## config.mk

```make
export PLATFORM = asap7
export DESIGN_NAME = stage_fetch_queued
export DESIGN_NICKNAME = d
export VERILOG_FILES = /design/src/rtl/fetch_pkg.sv /design/src/rtl/sync_fifo.sv /design/src/rtl/stage_fetch_queued.sv
export SDC_FILE = /design/constraint.sdc
export NUM_CORES = 1
export LEC_CHECK = 0
export BUFFER_PORTS_ARGS = -buffer_cell BUFx4_ASAP7_75t_R
export CAP_MARGIN = 10
export CORE_UTILIZATION = 41
export CORNER = TC
export CTS_BUF_LIST = BUFx4_ASAP7_75t_R BUFx8_ASAP7_75t_R
export DETAILED_ROUTE_END_ITERATION = 10
export REMOVE_ABC_BUFFERS = 1
export SETUP_SLACK_MARGIN = 20.0
export SYNTH_ARGS = -nofsm -noshare
export SYNTH_HDL_FRONTEND = slang
export SYNTH_SLANG_ARGS = --single-unit
```

## constraint.sdc

```tcl
# times in ps, capacitances in fF
create_clock -name clk -period 1415 [get_ports clk]
set_input_delay 212.25 -clock clk [delete_from_list [all_inputs] [get_ports clk]]
set_output_delay 212.25 -clock clk [all_outputs]
set_load 1 [all_outputs]
```

## src/rtl/fetch_pkg.sv

```systemverilog
// Shared types and constants for the queued fetch stage.
// Latency: n/a (declarations only).
// Backpressure: n/a (declarations only).
//
// fetch_entry_t is the payload carried by the instruction queue. Its field
// widths are the widths the fetch stage is built with by default. A top that
// overrides ADDR_W or DATA_W must keep them equal to these.
package fetch_pkg;

  localparam int FETCH_ADDR_W = 32;
  localparam int FETCH_DATA_W = 32;

  localparam logic [FETCH_ADDR_W-1:0] RESET_PC_DEFAULT = 32'h8000_0000;

  // Byte distance between sequential instruction words.
  localparam int PC_STEP = 4;

  typedef struct packed {
    logic [FETCH_ADDR_W-1:0] pc;
    logic [FETCH_DATA_W-1:0] instr;
  } fetch_entry_t;

endpackage

```

## src/rtl/sync_fifo.sv

```systemverilog
// Generic synchronous FIFO with flush and an occupancy count.
// Latency: a push is visible at pop_data/empty on the next cycle.
// Backpressure: none internally; the caller must not push when full without popping.
//
// Ports:
//   clk, reset        clock, synchronous active-high reset
//   flush             empties the FIFO; takes priority over push/pop
//   push, push_data   write one entry
//   pop               drop the head entry (pop_data shows the head combinationally)
//   count/empty/full  occupancy
module sync_fifo #(
  parameter int WIDTH = 8,
  parameter int DEPTH = 4,
  parameter int CNT_W = $clog2(DEPTH + 1)
) (
  input  logic             clk,
  input  logic             reset,
  input  logic             flush,
  input  logic             push,
  input  logic [WIDTH-1:0] push_data,
  input  logic             pop,
  output logic [WIDTH-1:0] pop_data,
  output logic [CNT_W-1:0] count,
  output logic             empty,
  output logic             full
);

  // DEPTH need not be a power of two, so pointers wrap explicitly.
  localparam int PTR_W = (DEPTH > 1) ? $clog2(DEPTH) : 1;

  logic [WIDTH-1:0] mem [DEPTH];
  logic [PTR_W-1:0] rd_ptr;
  logic [PTR_W-1:0] wr_ptr;
  logic             do_push;
  logic             do_pop;

  function automatic logic [PTR_W-1:0] next_ptr(input logic [PTR_W-1:0] p);
    return (p == PTR_W'(DEPTH - 1)) ? '0 : p + PTR_W'(1);
  endfunction

  assign empty    = (count == '0);
  assign full     = (count == CNT_W'(DEPTH));
  assign pop_data = mem[rd_ptr];
  assign do_pop   = pop && !empty;
  // A simultaneous pop frees the slot, so push into a full FIFO is fine then.
  assign do_push  = push && (!full || do_pop);

  always_ff @(posedge clk) begin
    if (reset || flush) begin
      rd_ptr <= '0;
      wr_ptr <= '0;
      count  <= '0;
    end else begin
      if (do_push) wr_ptr <= next_ptr(wr_ptr);
      if (do_pop)  rd_ptr <= next_ptr(rd_ptr);
      count <= count + CNT_W'(do_push) - CNT_W'(do_pop);
    end
  end

  always_ff @(posedge clk) begin
    if (do_push && !flush) mem[wr_ptr] <= push_data;
  end

  a_no_overflow: assert property (@(posedge clk) disable iff (reset)
    !(push && full && !pop && !flush))
    else $error("sync_fifo: push into full FIFO");

  a_no_underflow: assert property (@(posedge clk) disable iff (reset)
    !(pop && empty && !flush))
    else $error("sync_fifo: pop from empty FIFO");

endmodule

```

## src/rtl/stage_fetch_queued.sv

```systemverilog
// Pipelined instruction fetch: issues sequential PCs ahead of decode and queues returned words.
// Latency: response-to-out_valid 1 cycle; redirect-to-first-request 1 cycle.
// Backpressure: out_ready stalls the queue; request credits keep (queued + in flight) <= DEPTH.
//
// Ports:
//   clk, reset                      clock, synchronous active-high reset
//   redirect, redirect_pc           load a new PC, flush queue, drop in-flight responses
//   req_valid/req_ready/req_addr    request channel to instruction memory
//   resp_valid/resp_data            in-order response channel (always accepted)
//   out_valid/out_ready             head entry handshake to decode
//   out_instr, out_pc               head entry
//   out_pc_add4/add8/sub4           head PC +4, +8, -4 (wrapping)
module stage_fetch_queued
  import fetch_pkg::*;
#(
  parameter int                ADDR_W          = FETCH_ADDR_W,
  parameter int                DATA_W          = FETCH_DATA_W,
  parameter logic [ADDR_W-1:0] RESET_PC        = RESET_PC_DEFAULT,
  parameter int                DEPTH           = 4,
  parameter int                MAX_OUTSTANDING = 2
) (
  input  logic              clk,
  input  logic              reset,
  input  logic              redirect,
  input  logic [ADDR_W-1:0] redirect_pc,
  output logic              req_valid,
  input  logic              req_ready,
  output logic [ADDR_W-1:0] req_addr,
  input  logic              resp_valid,
  input  logic [DATA_W-1:0] resp_data,
  output logic              out_valid,
  input  logic              out_ready,
  output logic [DATA_W-1:0] out_instr,
  output logic [ADDR_W-1:0] out_pc,
  output logic [ADDR_W-1:0] out_pc_add4,
  output logic [ADDR_W-1:0] out_pc_add8,
  output logic [ADDR_W-1:0] out_pc_sub4
);

  localparam int INF_W  = $clog2(MAX_OUTSTANDING + 1);
  localparam int QCNT_W = $clog2(DEPTH + 1);

  logic [ADDR_W-1:0] fetch_pc;
  logic [INF_W-1:0]  inflight;
  logic [INF_W-1:0]  inflight_next;
  logic [INF_W-1:0]  discard;

  logic              req_fire;
  logic              resp_keep;
  logic              q_pop;
  logic [ADDR_W-1:0] resp_pc;

  logic [INF_W-1:0]  pcq_count;
  logic              pcq_empty;
  logic              pcq_full;

  logic [QCNT_W-1:0] q_count;
  logic              q_empty;
  logic              q_full;
  fetch_entry_t      q_push_entry;
  fetch_entry_t      q_head;

  // Credits: every request may only go out if its response is guaranteed a
  // queue slot, counting entries already queued plus all responses pending.
  assign req_valid = !reset && !redirect
                   && (int'(inflight) < MAX_OUTSTANDING)
                   && ((int'(q_count) + int'(inflight)) < DEPTH);
  assign req_addr  = fetch_pc;
  assign req_fire  = req_valid && req_ready;

  // A response arriving in a redirect cycle is stale as well.
  assign resp_keep = resp_valid && (discard == '0) && !redirect;

  assign inflight_next = inflight + INF_W'(req_fire) - INF_W'(resp_valid);

  always_ff @(posedge clk) begin
    if (reset) begin
      fetch_pc <= RESET_PC;
      inflight <= '0;
      discard  <= '0;
    end else begin
      inflight <= inflight_next;
      if (redirect) begin
        fetch_pc <= {redirect_pc[ADDR_W-1:2], 2'b00};
        // Everything still outstanding after this cycle is stale; pending
        // discards are a subset of that, so this also covers back-to-back
        // redirects.
        discard  <= inflight_next;
      end else begin
        if (req_fire) fetch_pc <= fetch_pc + ADDR_W'(PC_STEP);
        if (resp_valid && (discard != '0)) discard <= discard - INF_W'(1);
      end
    end
  end

  // Request PCs travel alongside the in-order memory. It is never flushed:
  // stale PCs leave together with their (discarded) responses.
  sync_fifo #(
    .WIDTH (ADDR_W),
    .DEPTH (MAX_OUTSTANDING)
  ) u_pc_fifo (
    .clk       (clk),
    .reset     (reset),
    .flush     (1'b0),
    .push      (req_fire),
    .push_data (fetch_pc),
    .pop       (resp_valid),
    .pop_data  (resp_pc),
    .count     (pcq_count),
    .empty     (pcq_empty),
    .full      (pcq_full)
  );

  assign q_push_entry = '{pc: resp_pc, instr: resp_data};
  // Pops in a redirect cycle are ignored because the whole queue is flushed.
  assign q_pop        = out_valid && out_ready && !redirect;

  sync_fifo #(
    .WIDTH ($bits(fetch_entry_t)),
    .DEPTH (DEPTH)
  ) u_instr_queue (
    .clk       (clk),
    .reset     (reset),
    .flush     (redirect),
    .push      (resp_keep),
    .push_data (q_push_entry),
    .pop       (q_pop),
    .pop_data  (q_head),
    .count     (q_count),
    .empty     (q_empty),
    .full      (q_full)
  );

  assign out_valid   = !q_empty;
  assign out_instr   = q_head.instr;
  assign out_pc      = q_head.pc;
  assign out_pc_add4 = q_head.pc + ADDR_W'(PC_STEP);
  assign out_pc_add8 = q_head.pc + ADDR_W'(2 * PC_STEP);
  assign out_pc_sub4 = q_head.pc - ADDR_W'(PC_STEP);

  a_resp_needs_inflight: assert property (@(posedge clk) disable iff (reset)
    resp_valid |-> (inflight != '0))
    else $error("stage_fetch_queued: response with nothing in flight");

  a_inflight_bound: assert property (@(posedge clk) disable iff (reset)
    int'(inflight) <= MAX_OUTSTANDING)
    else $error("stage_fetch_queued: inflight exceeds MAX_OUTSTANDING");

  a_pc_fifo_tracks: assert property (@(posedge clk) disable iff (reset)
    (pcq_count == inflight) && !(resp_valid && pcq_empty)
    && !(req_fire && pcq_full && !resp_valid))
    else $error("stage_fetch_queued: request PC FIFO out of step with inflight");

  a_queue_no_overflow: assert property (@(posedge clk) disable iff (reset)
    !(resp_keep && q_full && !q_pop))
    else $error("stage_fetch_queued: push into full instruction queue");

endmodule

```

## asap7_excerpts/config.mk

```make
# From asap7/config.mk (excerpt)
# A value set with ?= is a default, which the design's own settings replace.
export DONT_USE_CELLS          = *x1p*_ASAP7* *xp*_ASAP7*
export DONT_USE_CELLS          += SDF* ICG*
export IO_PLACER_H             ?= M4
export IO_PLACER_V             ?= M5
export MIN_ROUTING_LAYER       ?= M2
export MIN_CLK_ROUTING_LAYER   ?= M4
export MAX_ROUTING_LAYER       ?= M7
```

## asap7_excerpts/tech.lef

```lef
# From asap7/lef/asap7_tech_1x_201209.lef (excerpt)
LAYER M1
  TYPE ROUTING ;
  DIRECTION VERTICAL ;
  PITCH 0.036 ;
  WIDTH 0.018 ;
END M1
LAYER M2
  TYPE ROUTING ;
  DIRECTION HORIZONTAL ;
  WIDTH 0.018 ;
  PITCH 0.045 0.036 ;
END M2
LAYER M3
  TYPE ROUTING ;
  DIRECTION VERTICAL ;
  PITCH 0.036 ;
  WIDTH 0.018 ;
END M3
LAYER M4
  TYPE ROUTING ;
  DIRECTION HORIZONTAL ;
  PITCH 0.048 ;
  WIDTH 0.024 ;
END M4
LAYER M5
  TYPE ROUTING ;
  DIRECTION VERTICAL ;
  PITCH 0.048 ;
  WIDTH 0.024 ;
END M5
LAYER M6
  TYPE ROUTING ;
  DIRECTION HORIZONTAL ;
  PITCH 0.064 ;
  WIDTH 0.032 ;
END M6
LAYER M7
  TYPE ROUTING ;
  DIRECTION VERTICAL ;
  PITCH 0.064 ;
  WIDTH 0.032 ;
  TYPE ROUTING ;
  DIRECTION VERTICAL ;
END M7
# From asap7/lef/asap7sc7p5t_28_R_1x_220121a.lef (excerpt)
SITE asap7sc7p5t
  CLASS CORE ;
  SIZE 0.054 BY 0.270 ;
END asap7sc7p5t
```

## asap7_excerpts/setRC.tcl

```tcl
# From asap7/setRC.tcl (excerpt)
# Resistance in kohm and capacitance in fF, per um of wire. Final timing uses extracted values instead.
set_layer_rc -layer M2 -resistance 4.62311E-02 -capacitance 1.84542E-01
set_layer_rc -layer M3 -resistance 3.63251E-02 -capacitance 1.53955E-01
set_layer_rc -layer M4 -resistance 2.03083E-02 -capacitance 1.89434E-01
set_layer_rc -layer M5 -resistance 1.93005E-02 -capacitance 1.71593E-01
set_layer_rc -layer M6 -resistance 1.18619E-02 -capacitance 1.76146E-01
set_layer_rc -layer M7 -resistance 1.25311E-02 -capacitance 1.47030E-01
set_wire_rc -signal -resistance 3.23151E-02 -capacitance 1.73323E-01
set_wire_rc -clock -resistance 5.13971E-02 -capacitance 1.44549E-01
```

## asap7_excerpts/cells.lib

```liberty
/* An excerpt, not the whole library; the values are those that the flow read. It holds, for a
   selection of cell families, the type with the most total area after synthesis (run 1). Some cells
   of the worst setup path after layout (run 1) are included. Delay tables are given for some arcs
   of that path. Where several tables fit an arc's edges, the slowest sets its delay; tables that
   set no delay on this path are left out. Further tables are examples, with their first few index
   points only. All files have the units and conditions of the first. Other cells, attributes and
   tables are omitted. */
/* asap7/lib/NLDM/asap7sc7p5t_AO_RVT_TT_nldm_211120.lib.gz */
library (asap7sc7p5t_AO_RVT_TT_nldm_211120) {
  delay_model : table_lookup;
  capacitive_load_unit (1,ff);
  leakage_power_unit : "1pW";
  time_unit : "1ps";
  voltage_unit : "1V";
  nom_temperature : 25;
  nom_voltage : 0.7;
  operating_conditions (PVT_0P7V_25C) {
    process : 1;
    temperature : 25;
    voltage : 0.7;
  }
  cell (AO21x1_ASAP7_75t_R) {
    area : 0.08748;
    leakage_power () {
      value : 121.333;
    }
    pin (Y) {
      direction : output;
      function : "(A1 * A2) + (B)";
      max_capacitance : 46.08;
    }
    pin (A1) {
      direction : input;
      capacitance : 0.556025;
      rise_capacitance : 0.556025;
      fall_capacitance : 0.547479;
    }
    pin (A2) {
      direction : input;
      capacitance : 0.57002;
      rise_capacitance : 0.57002;
      fall_capacitance : 0.56961;
    }
    pin (B) {
      direction : input;
      capacitance : 0.570737;
      rise_capacitance : 0.56451;
      fall_capacitance : 0.570737;
    }
  }
}
/* asap7/lib/NLDM/asap7sc7p5t_OA_RVT_TT_nldm_211120.lib.gz */
library (asap7sc7p5t_OA_RVT_TT_nldm_211120) {
  lu_table_template (delay_template_7x7_x1) {
    variable_1 : input_net_transition;
    variable_2 : total_output_net_capacitance;
  }
  cell (OA211x2_ASAP7_75t_R) {
    area : 0.11664;
    pin (Y) {
      direction : output;
      function : "(A1 * B * C) + (A2 * B * C)";
      max_capacitance : 92.16;
      timing () {
        related_pin : "B";
        timing_sense : positive_unate;
        timing_type : combinational;
        when : "(A1 * !A2 * C)";
        cell_rise (delay_template_7x7_x1) {
          index_1 ("5, 10, 20, 40, 80, 160, 320");
          index_2 ("1.44, 2.88, 5.76, 11.52, 23.04, 46.08, 92.16");
          values ( \
            "26.8818, 31.0281, 37.9467, 50.1632, 73.3095, 118.95, 209.947", \
            "28.1596, 32.3016, 39.224, 51.4423, 74.5994, 120.24, 211.237", \
            "30.5514, 34.6914, 41.607, 53.8302, 76.9886, 122.632, 213.629", \
            "35.2752, 39.3389, 46.2939, 58.5393, 81.6918, 127.335, 218.341", \
            "41.9264, 46.1961, 53.2508, 65.6439, 88.9359, 134.556, 225.561", \
            "51.2386, 55.7007, 62.8966, 75.3575, 98.6888, 144.629, 235.633", \
            "61.6495, 66.6284, 74.2375, 86.9493, 110.284, 155.894, 247.075" \
          );
        }
      }
    }
    pin (A1) {
      direction : input;
      capacitance : 0.488092;
      rise_capacitance : 0.483123;
      fall_capacitance : 0.488092;
    }
    pin (A2) {
      direction : input;
      capacitance : 0.516908;
      rise_capacitance : 0.516651;
      fall_capacitance : 0.516908;
    }
    pin (B) {
      direction : input;
      capacitance : 0.393812;
      rise_capacitance : 0.393812;
      fall_capacitance : 0.387549;
    }
    pin (C) {
      direction : input;
      capacitance : 0.404454;
      rise_capacitance : 0.404454;
      fall_capacitance : 0.395856;
    }
  }
  cell (OA21x2_ASAP7_75t_R) {
    area : 0.10206;
    leakage_power () {
      value : 177.822;
    }
    pin (Y) {
      direction : output;
      function : "(A1 * B) + (A2 * B)";
      max_capacitance : 92.16;
    }
    pin (A1) {
      direction : input;
      capacitance : 0.554684;
      rise_capacitance : 0.547145;
      fall_capacitance : 0.554684;
    }
    pin (A2) {
      direction : input;
      capacitance : 0.584891;
      rise_capacitance : 0.583924;
      fall_capacitance : 0.584891;
    }
    pin (B) {
      direction : input;
      capacitance : 0.572654;
      rise_capacitance : 0.572654;
      fall_capacitance : 0.565111;
    }
  }
}
/* asap7/lib/NLDM/asap7sc7p5t_SEQ_RVT_TT_nldm_220123.lib */
library (asap7sc7p5t_SEQ_RVT_TT_nldm_220123) {
  power_lut_template (passive_power_template_7x1) {
    variable_1 : input_transition_time;
  }
  cell (DFFHQNx1_ASAP7_75t_R) {
    area : 0.2916;
    leakage_power () {
      value : 229.737;
    }
    pin (QN) {
      direction : output;
      function : "IQN";
      max_capacitance : 46.08;
    }
    pin (CLK) {
      direction : input;
      capacitance : 0.474736;
      rise_capacitance : 0.474467;
      fall_capacitance : 0.474736;
      internal_power () {
        when : "(!D * !QN)";
        fall_power (passive_power_template_7x1) {
          index_1 ("5, 10, 20");
          values ( \
            "0.573837, 0.570405, 0.564506" \
          );
        }
      }
    }
    pin (D) {
      direction : input;
      capacitance : 0.558822;
      rise_capacitance : 0.558822;
      fall_capacitance : 0.555706;
    }
    ff (IQN,IQNN) {
      clocked_on : "CLK";
      next_state : "!D";
    }
  }
}
/* asap7/lib/NLDM/asap7sc7p5t_SIMPLE_RVT_TT_nldm_211120.lib.gz */
library (asap7sc7p5t_SIMPLE_RVT_TT_nldm_211120) {
  lu_table_template (delay_template_7x7_x1) {
    variable_1 : input_net_transition;
    variable_2 : total_output_net_capacitance;
  }
  cell (AND5x1_ASAP7_75t_R) {
    area : 0.11664;
    pin (Y) {
      direction : output;
      function : "(A * B * C * D * E)";
      max_capacitance : 368.64;
      timing () {
        related_pin : "C";
        timing_sense : positive_unate;
        timing_type : combinational;
        cell_rise (delay_template_7x7_x1) {
          index_1 ("5, 10, 20, 40, 80, 160, 320");
          index_2 ("5.76, 11.52, 23.04, 46.08, 92.16, 184.32, 368.64");
          values ( \
            "59.0264, 82.5559, 128.22, 219.086, 400.656, 763.605, 1489.53", \
            "60.15, 83.6899, 129.354, 220.21, 401.786, 764.723, 1490.66", \
            "62.0912, 85.6268, 131.294, 222.153, 403.737, 766.812, 1492.61", \
            "65.6967, 89.2544, 134.928, 225.783, 407.372, 770.448, 1496.25", \
            "71.9429, 95.6734, 141.4, 232.275, 413.845, 776.784, 1502.72", \
            "81.0108, 104.961, 150.997, 241.989, 423.517, 786.554, 1512.4", \
            "93.1115, 117.179, 163.246, 254.688, 436.609, 799.393, 1525.24" \
          );
        }
      }
    }
    pin (A) {
      direction : input;
      capacitance : 0.515454;
      rise_capacitance : 0.513543;
      fall_capacitance : 0.515454;
    }
    pin (B) {
      direction : input;
      capacitance : 0.467662;
      rise_capacitance : 0.467662;
      fall_capacitance : 0.45698;
    }
    pin (C) {
      direction : input;
      capacitance : 0.466734;
      rise_capacitance : 0.466734;
      fall_capacitance : 0.454886;
    }
    pin (D) {
      direction : input;
      capacitance : 0.468173;
      rise_capacitance : 0.468173;
      fall_capacitance : 0.455267;
    }
    pin (E) {
      direction : input;
      capacitance : 0.505024;
      rise_capacitance : 0.505024;
      fall_capacitance : 0.491115;
    }
  }
  cell (NAND2x1_ASAP7_75t_R) {
    area : 0.08748;
    leakage_power () {
      value : 91.2355;
    }
    pin (Y) {
      direction : output;
      function : "(!A) + (!B)";
      max_capacitance : 46.08;
    }
    pin (A) {
      direction : input;
      capacitance : 0.990183;
      rise_capacitance : 0.990183;
      fall_capacitance : 0.953971;
    }
    pin (B) {
      direction : input;
      capacitance : 0.990331;
      rise_capacitance : 0.988843;
      fall_capacitance : 0.990331;
    }
  }
  cell (NOR2x1_ASAP7_75t_R) {
    area : 0.08748;
    leakage_power () {
      value : 82.0628;
    }
    pin (Y) {
      direction : output;
      function : "(!A * !B)";
      max_capacitance : 46.08;
    }
    pin (A) {
      direction : input;
      capacitance : 1.00136;
      rise_capacitance : 0.963743;
      fall_capacitance : 1.00136;
    }
    pin (B) {
      direction : input;
      capacitance : 1.01718;
      rise_capacitance : 1.01718;
      fall_capacitance : 1.01471;
    }
  }
  cell (XOR2x2_ASAP7_75t_R) {
    area : 0.16038;
    pin (Y) {
      direction : output;
      function : "(A * !B) + (!A * B)";
      max_capacitance : 92.16;
      timing () {
        related_pin : "B";
        timing_sense : negative_unate;
        timing_type : combinational;
        when : "A";
        cell_fall (delay_template_7x7_x1) {
          index_1 ("5, 10, 20, 40, 80, 160, 320");
          index_2 ("1.44, 2.88, 5.76, 11.52, 23.04, 46.08, 92.16");
          values ( \
            "26.5914, 29.5925, 34.7584, 44.3622, 63.1883, 100.666, 175.515", \
            "27.749, 30.7431, 35.9129, 45.5194, 64.3412, 101.821, 176.661", \
            "29.9044, 32.8951, 38.0709, 47.6777, 66.5028, 103.976, 178.83", \
            "33.2331, 36.2239, 41.3969, 50.9999, 69.7981, 107.265, 182.109", \
            "37.781, 40.801, 45.9753, 55.5822, 74.3946, 111.875, 186.721", \
            "43.6009, 46.625, 51.8348, 61.4783, 80.2838, 117.747, 192.6", \
            "50.3, 53.3806, 58.6279, 68.2781, 87.1245, 124.627, 199.555" \
          );
        }
      }
    }
    pin (A) {
      direction : input;
      capacitance : 0.920837;
      rise_capacitance : 0.839147;
      fall_capacitance : 0.920837;
    }
    pin (B) {
      direction : input;
      capacitance : 0.972031;
      rise_capacitance : 0.972031;
      fall_capacitance : 0.964337;
    }
  }
}
```

### Cells and area after synthesis (run 1), for the excerpt's cell types

Instances and area
* DFFHQNx1: count 356, area 103.810 µm²
* AO21x1: count 315, area 27.556 µm²
* NOR2x1: count 286, area 25.019 µm²
* NAND2x1: count 158, area 13.822 µm²
* OA21x2: count 121, area 12.349 µm²
* OA211x2: count 80, area 9.331 µm²
* XOR2x2: count 33, area 5.293 µm²
* AND5x1: count 3, area 0.350 µm²
* types not in the excerpt (32): count 767, area 66.354 µm²
* all cells: count 2119, area 263.883 µm²

### Cell delays on the worst setup path of the routed design (run 1)

With extracted wires. A load is pins plus wire; the timer also models wire resistance, so a delay can differ from the table's value at that load.

* path type: register -> output
* launch clock arrival: 85.4 ps

Arc by arc
* DFFHQNx3: timing arc CLK->QN, edge in and out rise->fall, input wire delay 0.0 ps, slew at the input 14.6 ps, fanout 63, load 56.10 fF, arc delay 132.8 ps, output arrival 218.1 ps
* BUFx10: timing arc A->Y, edge in and out fall->fall, input wire delay 38.4 ps, slew at the input 205.3 ps, fanout 134, load 114.04 fF, arc delay 87.2 ps, output arrival 343.7 ps
* NAND2x1: timing arc B->Y, edge in and out fall->rise, input wire delay 28.4 ps, slew at the input 137.4 ps, fanout 1, load 0.60 fF, arc delay 29.5 ps, output arrival 401.7 ps
* OA211x2: timing arc B->Y, edge in and out rise->rise, input wire delay 0.1 ps, slew at the input 31.6 ps, fanout 2, load 1.24 fF, arc delay 32.7 ps, output arrival 434.4 ps
* OR2x2: timing arc B->Y, edge in and out rise->rise, input wire delay 0.1 ps, slew at the input 17.0 ps, fanout 7, load 7.16 fF, arc delay 33.3 ps, output arrival 467.9 ps
* AND5x1: timing arc C->Y, edge in and out rise->rise, input wire delay 0.9 ps, slew at the input 37.6 ps, fanout 12, load 11.51 fF, arc delay 87.5 ps, output arrival 556.3 ps
* AND3x1: timing arc B->Y, edge in and out rise->rise, input wire delay 3.2 ps, slew at the input 113.7 ps, fanout 18, load 18.83 fF, arc delay 111.7 ps, output arrival 671.2 ps
* AND3x1: timing arc C->Y, edge in and out rise->rise, input wire delay 6.0 ps, slew at the input 180.9 ps, fanout 2, load 2.15 fF, arc delay 48.3 ps, output arrival 725.5 ps
* XOR2x2: timing arc B->Y, edge in and out rise->fall, input wire delay 0.1 ps, slew at the input 27.6 ps, fanout 1, load 0.66 fF, arc delay 29.5 ps, output arrival 755.1 ps
* BUFx4: timing arc A->Y, edge in and out fall->fall, input wire delay 0.1 ps, slew at the input 10.9 ps, fanout 1, load 1.13 fF, arc delay 26.0 ps, output arrival 781.2 ps

* arrival time: 781.3 ps
* required time: 1202.8 ps
* slack: 421.5 ps

==> run metrics, run 1 <==
top cells by area, synth DFFHQNx1 39%, AO21x1 10%, NOR2x1 9.5%; synthesized instance count 2119; Post-CTS Hold Buffers 0; Global Route M2 Usage 22.7%; Site Rows 93; Post-synth top cells 356 x DFFHQNx1, 315 x AO21x1, 286 x NOR2x1; most frequent cell after synthesis DFFHQNx1; Max VDD drop 0.000899 V; DP Worst Slack 546 ps; #FFs+latches synth 356; Max Cap Viol 0; proportion of layout cells with a drive suffix above 1 32.8%; worst path required time 1203 ps; I/O Pins 264; Mean Syn Cell Area 0.125 sq um; Pre-antenna DRT Iters 5; Synth Flop Type DFFHQNx1; final worst-path setup slack 421 ps; cells on worst reg2reg path 6; slew margin rel. 8.05%; Yosys top cell area share 39.3%; Max Fanout on Critical Path 134; core area 636 sq um; P per Cell Area 3780 nW/um^2; CTS tree done; CTS max path bufs 3; final hold viol count 0; Clk pin slew, worst setup/hold paths 15 ps; CP max stage cell DFFHQNx3; initial core utilization 41.5%; GP Congestion 0.558; Synth-to-Final Area Change 12.5%; H-tree Lvls 2; DRT Wirelength 5930 um; Post-synth ARST share 0%; cell repeated most along the worst path AND3x1; number of global-route vias before repair 16.4k; crit-path cells BUFx10, NAND2x1, OA211x2, OR2x2, AND5x1, AND3x1, AND3x1, XOR2x2, BUFx4; Root Driver BUFx8; nets 2325; Fillers 3285; Critical Path End Type output port; area of the multi-input gates 139 sq um; DR WL/cell 2.35 um; Total Routing Usage GR 9.28%; worst hold stages 2; Hold/Removal Path Class reg -> reg; Worst path max stage delay 133 ps; vias 18.1k; FMAX 1010 MHz; CTS Sinks 356; Yosys top cell by area DFFHQNx1; postcts setup bufs 0; final worst path period share 70.2%; Worst Path Arrival 781 ps; RSZ-0062 raised after global routing no; Final HPWL DP 3900 um; DRC Markers 0; max-slew violations 0; worst skew pair latency 86 ps; worst reg2reg path startpoint u_instr_queue.count[0]; Remaining Overflow, GRT 0; Hold Crit Start u_instr_queue.rd_ptr[0]; GR Layer Usage M4 2.61%; synthesized cell area 264 sq um; total CTS buffers 44; via/cell ratio 7.16; first-pass GRT wire length 9080 um; status finished clean; grt peak-use layer M2; register area 104 sq um; IO Port Bufs 251; # diodes 0; die width 27.4 um; Setup crit start kind flip-flop; GR Util M3 18.0%; Clock Skew 5.78 ps; Slew @ Worst Pin 294 ps; WS Path Type reg -> out; Routed Antenna Nets 0; sequential area share after synthesis 39.3%; violation count after the first detailed-route iteration 396; Final setup violation count 0; largest net degree at the start of global routing 135; Ys Warns 1; setup tns final 0 ps; cts repair resizes 0; leakage power 266 nW; fin crit period 994 ps; die area 749 sq um; Distinct cells, synth 40; Die H 27.4 um
[per-layer routing]
metal  wire length, um  part of all wire, %
M4                 486                  8.2
M2                2510                   42
M6                   0                    0
M5                 173                  2.9
M3                2760                   47
M7                   0                    0
[power breakdown]
group | switching, mW | internal (mW) | total, mW
Sequential | 0.0462 | 0.406 | 0.452
Combinational | 0.166 | 0.239 | 0.404
Clock | 0.107 | 0.159 | 0.266
[registers in the layout, summed over array words and instances (netlist names), named ones only]
| signal | flops |
|---|---|
| req_addr | 30 |
| u_pc_fifo.mem | 60 |
| discard | 2 |
| u_pc_fifo.rd_ptr | 1 |
| u_pc_fifo.wr_ptr | 1 |
| u_pc_fifo.count | 2 |
| u_instr_queue.mem | 248 |
| u_instr_queue.wr_ptr | 2 |
| u_instr_queue.rd_ptr | 2 |
| u_instr_queue.count | 3 |
| inflight | 2 |
[kinds of logic after synthesis]
logic type / share of synthesized area (%)
AND/OR/NAND/NOR: 24.2
AO/OA/AOI/OAI: 23.7
flip-flops: 39.3
buffers and inverters: 8.12
XOR/XNOR: 4.63
other: 0.0166
[stage by stage]
step	power (mW)	hold slack [ps]	instance area, sq um	std cells	util (%)
2_1_floorplan	0.727	66.1	250	1946	-
3_3_place_gp	0.864	63.8	284	2440	44.7
3_5_place_dp	0.867	64.4	284	2440	44.7
4_1_cts	1.13	67.6	296	2519	46.6
5_1_grt	1.16	68.5	297	2521	46.7
6_report	1.12	67.5	297	2521	46.7
[path summary, 6_finish.rpt]
| path | slack [ps] | endpoint |
|---|---|---|
| hold reg to reg | 67 | flip-flop |
| setup / recovery | 421 | out_pc_add4[23] |
| hold / removal | 67 | flip-flop |
| setup reg to reg | 832 | u_pc_fifo.mem[1][21] |
[final cells by class]
class,instances,area share [%]
Clock buffer,73,3.96
Clock inverter,6,0.128
Inverter,164,2.44
Multi-Input combinational cell,1416,46.7
Sequential cell,356,35.0
Tap cell,233,2.29
Tie cell,10,0.147
Timing Repair Buffer,263,9.39
[placed cells by master (no fill, tap or decap), types with 2 or more instances in the layout]
cell type  count
OR5x1          9
XOR2x2        33
OAI21x1       56
BUFx8         59
AND3x1        39
OR2x2         82
AND2x2        36
DFFHQNx2       2
BUFx4        265
XNOR2x2       41
NOR2x1       286
DFFHQNx1     353
AND5x1         3
AND4x1        13
AOI21x1       23
INVx2          5
NOR3x1         2
OR4x1         20
BUFx24         2
AO211x2        4
NAND2x1      158
OR3x1         67
XNOR2x1        2
OA211x2       80
OA22x2         3
AO22x1         3
BUFx3          5
AO32x1        12
INVx3          2
OA21x2       121
INVx1        162
AOI22x1        2
BUFx10         4
TIELOx1       10
AO21x1       315
[worst max-delay path: cells and delay by family (launching register included)]
family	cells	cell delay, ps
buffers and inverters	2	113
DFF	1	133
xor gates and xnor gates	1	30
AOI/OAI and AO/OA	1	33
and+or+nand+nor	5	310
Note: power is estimated with default switching activity, not from simulation.
==> run 2: changes to the inputs <==
--- a/config.mk
+++ b/config.mk
@@ -5,6 +5,7 @@
 export SDC_FILE = /design/constraint.sdc
 export NUM_CORES = 1
 export LEC_CHECK = 0
+export ABC_AREA = 1
 export BUFFER_PORTS_ARGS = -buffer_cell BUFx4_ASAP7_75t_R
 export CAP_MARGIN = 10
 export CORE_UTILIZATION = 41
==> constraint.sdc (replaced) <==
# times in ps, capacitances in fF
create_clock -name clk -period 859 [get_ports clk]
set_input_delay 128.85 -clock clk [delete_from_list [all_inputs] [get_ports clk]]
set_output_delay 128.85 -clock clk [all_outputs]
set_load 1 [all_outputs]
==> run 2 against run 1 <==
Clock power is 62% higher. Final area up 5.4%. First-iteration DRC count up 4.0%. Largest power group unchanged. Sequential share of layout area shrank 1.8 points. Critical path type unchanged.
==> run metrics, run 2 <==
status finished clean; Die H 28.1 um; Clk pin slew, worst setup/hold paths 15 ps; H-tree Lvls 2; initial core utilization 41.4%; CTS tree done; Yosys top cell area share 37.2%; FMAX 1380 MHz; Clock Skew 7.17 ps; max reg flops 248; Hold/Removal Path Class reg -> reg; most frequent cells in the layout 501 x NOR2x1, 455 x AO21x1, 353 x DFFHQNx1; postcts setup bufs 0; total power draw 1.77 mW; Post-synth top cells 501 x NOR2x1, 455 x AO21x1, 356 x DFFHQNx1; Site Rows 96; flop2flop setup slack 424 ps; DRC Markers 0; largest net degree at the start of global routing 125; first-pass GRT wire length 9310 um; die area 790 sq um; Final setup violation count 0; Setup crit start kind flip-flop; cts repair resizes 0; Yosys top cell by area DFFHQNx1; synthesized cell area 279 sq um; worst reg2reg path startpoint u_instr_queue.count[1]; total CTS buffers 44; Mean Syn Cell Area 0.127 sq um; Max VDD drop 0.00161 V; Synth-to-Final Area Change 12.1%; fin crit period 724 ps; I/O Pins 264; Synth Flop Type DFFHQNx1; Critical Path End Type output port; DR WL/cell 2.27 um; sequential area share after synthesis 37.2%; CP endpoint out_pc_add8[31]; RSZ-0062 raised after global routing no; reg-to-reg critical path endpoint u_pc_fifo.mem[1][24]; Post-synth ARST share 0%; Pre-antenna DRT Iters 4; nets 2450; CTS max path bufs 3; Remaining Overflow, GRT 0; Slew @ Worst Pin 267 ps; Fillers 3448; commonest non-fill, non-tap cell in the layout NOR2x1; slew margin rel. 16.6%; fin cells 2653; die width 28.1 um; most frequent cell after synthesis NOR2x1; WS Path Type reg -> out; P per Cell Area 5670 nW/um^2; adder-cell area share of the yosys netlist 0%; Max Cap Viol 0; Distinct cells, synth 42; post-synthesis compound-gate area fraction 23.2%; XOR/XNOR Fraction of Synth Area 4.21%; core area 675 sq um; vias 18.8k; CTS Sinks 356; number of global-route vias before repair 17.3k; worst skew pair latency 87 ps; Max Fanout on Critical Path 45; Post-CTS Hold Buffers 0; via/cell ratio 7.07; Routed Antenna Nets 0; Worst Path Arrival 595 ps; # diodes 0; max-slew violations 0; Inst Count DP 2575; Final HPWL DP 4130 um; GP Congestion 0.569; violation count after the first detailed-route iteration 412; #FFs+latches synth 356; top cells by area, synth DFFHQNx1 37%, NOR2x1 16%, AO21x1 14%; final worst path period share 84.3%; simple-gate share of the synthesized area 28.6%; proportion of layout cells with a drive suffix above 1 24.7%; Ys Warns 1; Top reg by flops u_instr_queue.mem; largest family of logic cells by synthesized area simple AND/OR/NAND/NOR gates; Final Core Density 46.4%; worst path required time 730 ps; Total Routing Usage GR 9.02%; leakage power 280 nW; cells on worst reg2reg path 8; DRT Wirelength 6030 um; Root Driver BUFx8; synthesized instance count 2205; final hold viol count 0; IO Port Bufs 251
## run 2: cell count changes after synthesis, sizes merged, moves of 16 or more
cell   change
OA21      -63
AO21     +140
NAND3     +23
AOI21     +21
BUF       -38
XNOR2     -38
NOR2     +265
INV       -35
XOR2      +35
OR2       -76
OR3       -52
OAI21     +16
OA211     -79
OR4       -19
## run 2: per-layer routing
metal | track usage, % | vias to the layer above | routed length [um]
M3 | 16.5 | 860 | 2600
M6 | 0 | 0 | 0
M7 | 0 | - | 0
M1 | - | 7517 | -
M4 | 2.32 | 176 | 502
M5 | 1.94 | 0 | 178
M2 | 23.5 | 10200 | 2740
## run 2: final cells by class
cell class,count,area (sq um),share of cell area (%)
clock buffer,73,11.4,3.64
clock inverter,5,0.423,0.135
inverter,129,6.01,1.92
multi-input combinational,1575,157,50.0
sequential,356,104,33.2
tap,241,7.03,2.24
tie,10,0.437,0.140
timing repair buffer,264,27.3,8.73
## run 2: logic make-up after synthesis
family	after synthesis
AO/OA/AOI/OAI	668
XOR/XNOR	73
buffers and inverters	273
flip-flops	356
other	1
AND/OR/NAND/NOR	834
## run 2: power breakdown
part | leakage [nW] | internal, mW | switching, mW
Sequential | 79.1 | 0.648 | 0.0665
Combinational | 185 | 0.343 | 0.287
Clock | 15.6 | 0.253 | 0.177
Total | 280 | 1.24 | 0.530
## run 2: critical path: stages (launching register included)
cell and delay [ps]:
DFFHQNx3 105, INVx8 56, BUFx3 55, OAI21x1 20, NOR2x1 27, NOR2x2 29
NAND2x2 26, NOR2x1 21, NAND2x1 25, INVx2 20, NAND2x2 25, NOR2x2 17
XOR2x2 35, BUFx4 23
## run 2: worst min path at each step
| stage | from | endpoint | slack, ps | depth (start not counted) |
|---|---|---|---|---|
| after floorplan | u_pc_fifo.mem[0][12] | u_pc_fifo.mem[0][12] | 64 | 2 |
| after CTS | redirect_pc[6] | req_addr[6] | 64 | 2 |
| after global placement | u_pc_fifo.mem[0][4] | u_pc_fifo.mem[0][4] | 65 | 2 |
| after global routing | redirect_pc[6] | req_addr[6] | 64 | 2 |
| after detailed placement | u_pc_fifo.mem[0][18] | u_pc_fifo.mem[0][18] | 65 | 2 |
| final | u_pc_fifo.mem[0][9] | u_pc_fifo.mem[0][9] | 65 | 2 |
## run 2: through the flow
stage	area, sq um	TNS (ps)	hold slack (ps)	worst slack (ps)
floorplan	267	-18517	63.8	-235
global placement	301	0	65.1	225
detailed placement	301	0	65.3	225
CTS	313	0	64.2	129
global route	313	0	63.7	101
finish	313	0	65.3	135
==> run 3: changes to the inputs <==
--- a/config.mk
+++ b/config.mk
@@ -5,7 +5,7 @@
 export SDC_FILE = /design/constraint.sdc
 export NUM_CORES = 1
 export LEC_CHECK = 0
-export ABC_AREA = 1
+export ABC_AREA = 0
 export BUFFER_PORTS_ARGS = -buffer_cell BUFx4_ASAP7_75t_R
 export CAP_MARGIN = 10
 export CORE_UTILIZATION = 41
==> constraint.sdc (replaced) <==
# times in ps, capacitances in fF
create_clock -name clk -period 710 [get_ports clk]
set_input_delay 106.5 -clock clk [delete_from_list [all_inputs] [get_ports clk]]
set_output_delay 106.5 -clock clk [all_outputs]
set_load 1 [all_outputs]
==> run 3 against run 2 <==
The flow now finishes with violations (max-slew violations). Sequential cell count did not move. Utilization rose by 0.30 points. Hold slack worse by 13 ps. Sequential share of layout area up 1.8 points. Count of clock-buffer cells in the layout rose by 1. Final area shrank 5.1%. Combinational power up 29%. Register-to-register slack worse by 120 ps. Sequential power increased by 26%. Global-route usage rose by 0.16 points. Clock power increased by 21%.
==> run metrics, run 3 (same netlist as run 1, synthesis figures left out) <==
CTS max path bufs 3; status finished with violations; final worst path period share 94.9%; H-tree Lvls 2; worst hold stages 2; max-slew violations 56; nets 2336; DRT Wirelength 5940 um; FMAX 1480 MHz; die width 27.4 um; proportion of layout cells with a drive suffix above 1 33.3%; Critical Path End Type output port; Synth-to-Final Area Change 12.6%; max reg flops 248; Hold/Removal Path Class in -> reg; Inst Count DP 2452; largest net degree at the start of global routing 125; Worst path max stage delay 70 ps; violated checks max-slew violations; Worst Path Arrival 567 ps; most frequent cells in the layout 353 x DFFHQNx1, 314 x AO21x1, 286 x NOR2x1; CP max stage cell OA211x2; Routed Antenna Nets 0; vias 18.4k; commonest non-fill, non-tap cell in the layout DFFHQNx1; # diodes 0; DR WL/cell 2.35 um; initial core utilization 41.5%; WS Path Type reg -> out; violation count after the first detailed-route iteration 388; worst skew pair latency 86 ps; CTS tree done; Max Cap Viol 0; via/cell ratio 7.25; fin crit period 674 ps; Final HPWL DP 4010 um; RSZ-0062 raised after global routing yes; fin cells 2531; Setup crit start kind flip-flop; cell repeated most along the worst path OR4x1; number of global-route vias before repair 16.4k; Max Fanout on Critical Path 62; first-pass GRT wire length 8960 um; DRC Markers 0; Site Rows 93; P per Cell Area 7510 nW/um^2; Top reg by flops u_instr_queue.mem; Die H 27.4 um; Clock Skew 5.69 ps; CTS Sinks 356; Total Routing Usage GR 9.18%; IO Port Bufs 251; leakage power 266 nW; I/O Pins 264; Pre-antenna DRT Iters 4; Slew @ Worst Pin 363 ps; Clk pin slew, worst setup/hold paths 15 ps; slew margin rel. -13.4%; postcts setup bufs 0; Remaining Overflow, GRT 0; worst path required time 604 ps; crit-path cells BUFx6f, OA211x2, OR4x1, OR4x1, OR4x2, OR5x1, XNOR2x1, BUFx4; GP Congestion 0.565; total CTS buffers 45; core area 636 sq um; Post-CTS Hold Buffers 0; hold slack final 52.2 ps; final hold viol count 0; Max VDD drop 0.00200 V; Root Driver BUFx8; Final setup violation count 0; die area 749 sq um; cells on worst reg2reg path 7
run 3: cell count changes in the layout (fill, tap and decap cells not counted), moves of 50 or more:
cell and change:
NOR2x1 -215, AO21x1 -141, OA21x2 +63, OR3x1 +52, OR2x2 +76, NOR2x2 -50
OA211x2 +79
run 3: routing by layer:
layer / track usage [%] / vias to the layer above / part of all wire, % / wire length (um)
M7: 0 / - / 0 / 0
M4: 2.64 / 208 / 8.8 / 521
M2: 22.5 / 9942 / 42 / 2510
M1: - / 7280 / - / -
M6: 0 / 2 / 0 / 0
M5: 2.25 / 2 / 3.4 / 201
M3: 17.5 / 919 / 46 / 2710
run 3: power breakdown:
group / switching [mW] / internal [mW]
clock network: 0.212 / 0.307
registers: 0.0923 / 0.809
logic: 0.334 / 0.477
total: 0.638 / 1.59
run 3: final timing paths:
check	from	end	slack (ps)
max	flip-flop	out_pc_sub4[31]	36
min	resp_data[5]	u_instr_queue.mem[0][5]	52
max reg2reg	u_instr_queue.count[2]	u_instr_queue.mem[0][3]	301
min reg2reg	u_instr_queue.rd_ptr[0]	flip-flop	65
run 3: stage by stage:
stage                     setup TNS [ps]  total power [mW]  setup WS [ps]  util [%]  instance area, sq um
final                                  0              2.23           36.4      46.7                   297
after global routing                   0              2.30           15.6      46.7                   297
after CTS                              0              2.25           22.8      46.7                   297
after detailed placement               0              1.73           86.3      44.8                   285
after global placement                 0              1.73           88.7      44.8                   285
after floorplan                   -61452              1.45           -597         -                   250
run 3: worst max-delay path, delay by kind of cell, from the launching register on:
| family | cells | cell delay [ps] |
|---|---|---|
| compound gates | 1 | 70 |
| xor+xnor | 1 | 23 |
| buf+inv | 2 | 64 |
| flops | 1 | 67 |
| simple gates | 4 | 231 |
run 3: area by class of cell:
cell class | instances | area (sq um)
multi-input cells | 1416 | 139
flip-flops and latches | 356 | 104
fillers | 3263 | 339
well taps | 233 | 6.79
repair buffers | 273 | 28.2
clock inverters | 5 | 0.350
inverters | 164 | 7.25
clock buffers | 74 | 11.5
tie cells | 10 | 0.437
run 3: timing repair:
item / CTS / global route
resized for setup: 8 / 2
setup endpoints to repair: 26 / 6
cloned: 0 / 0
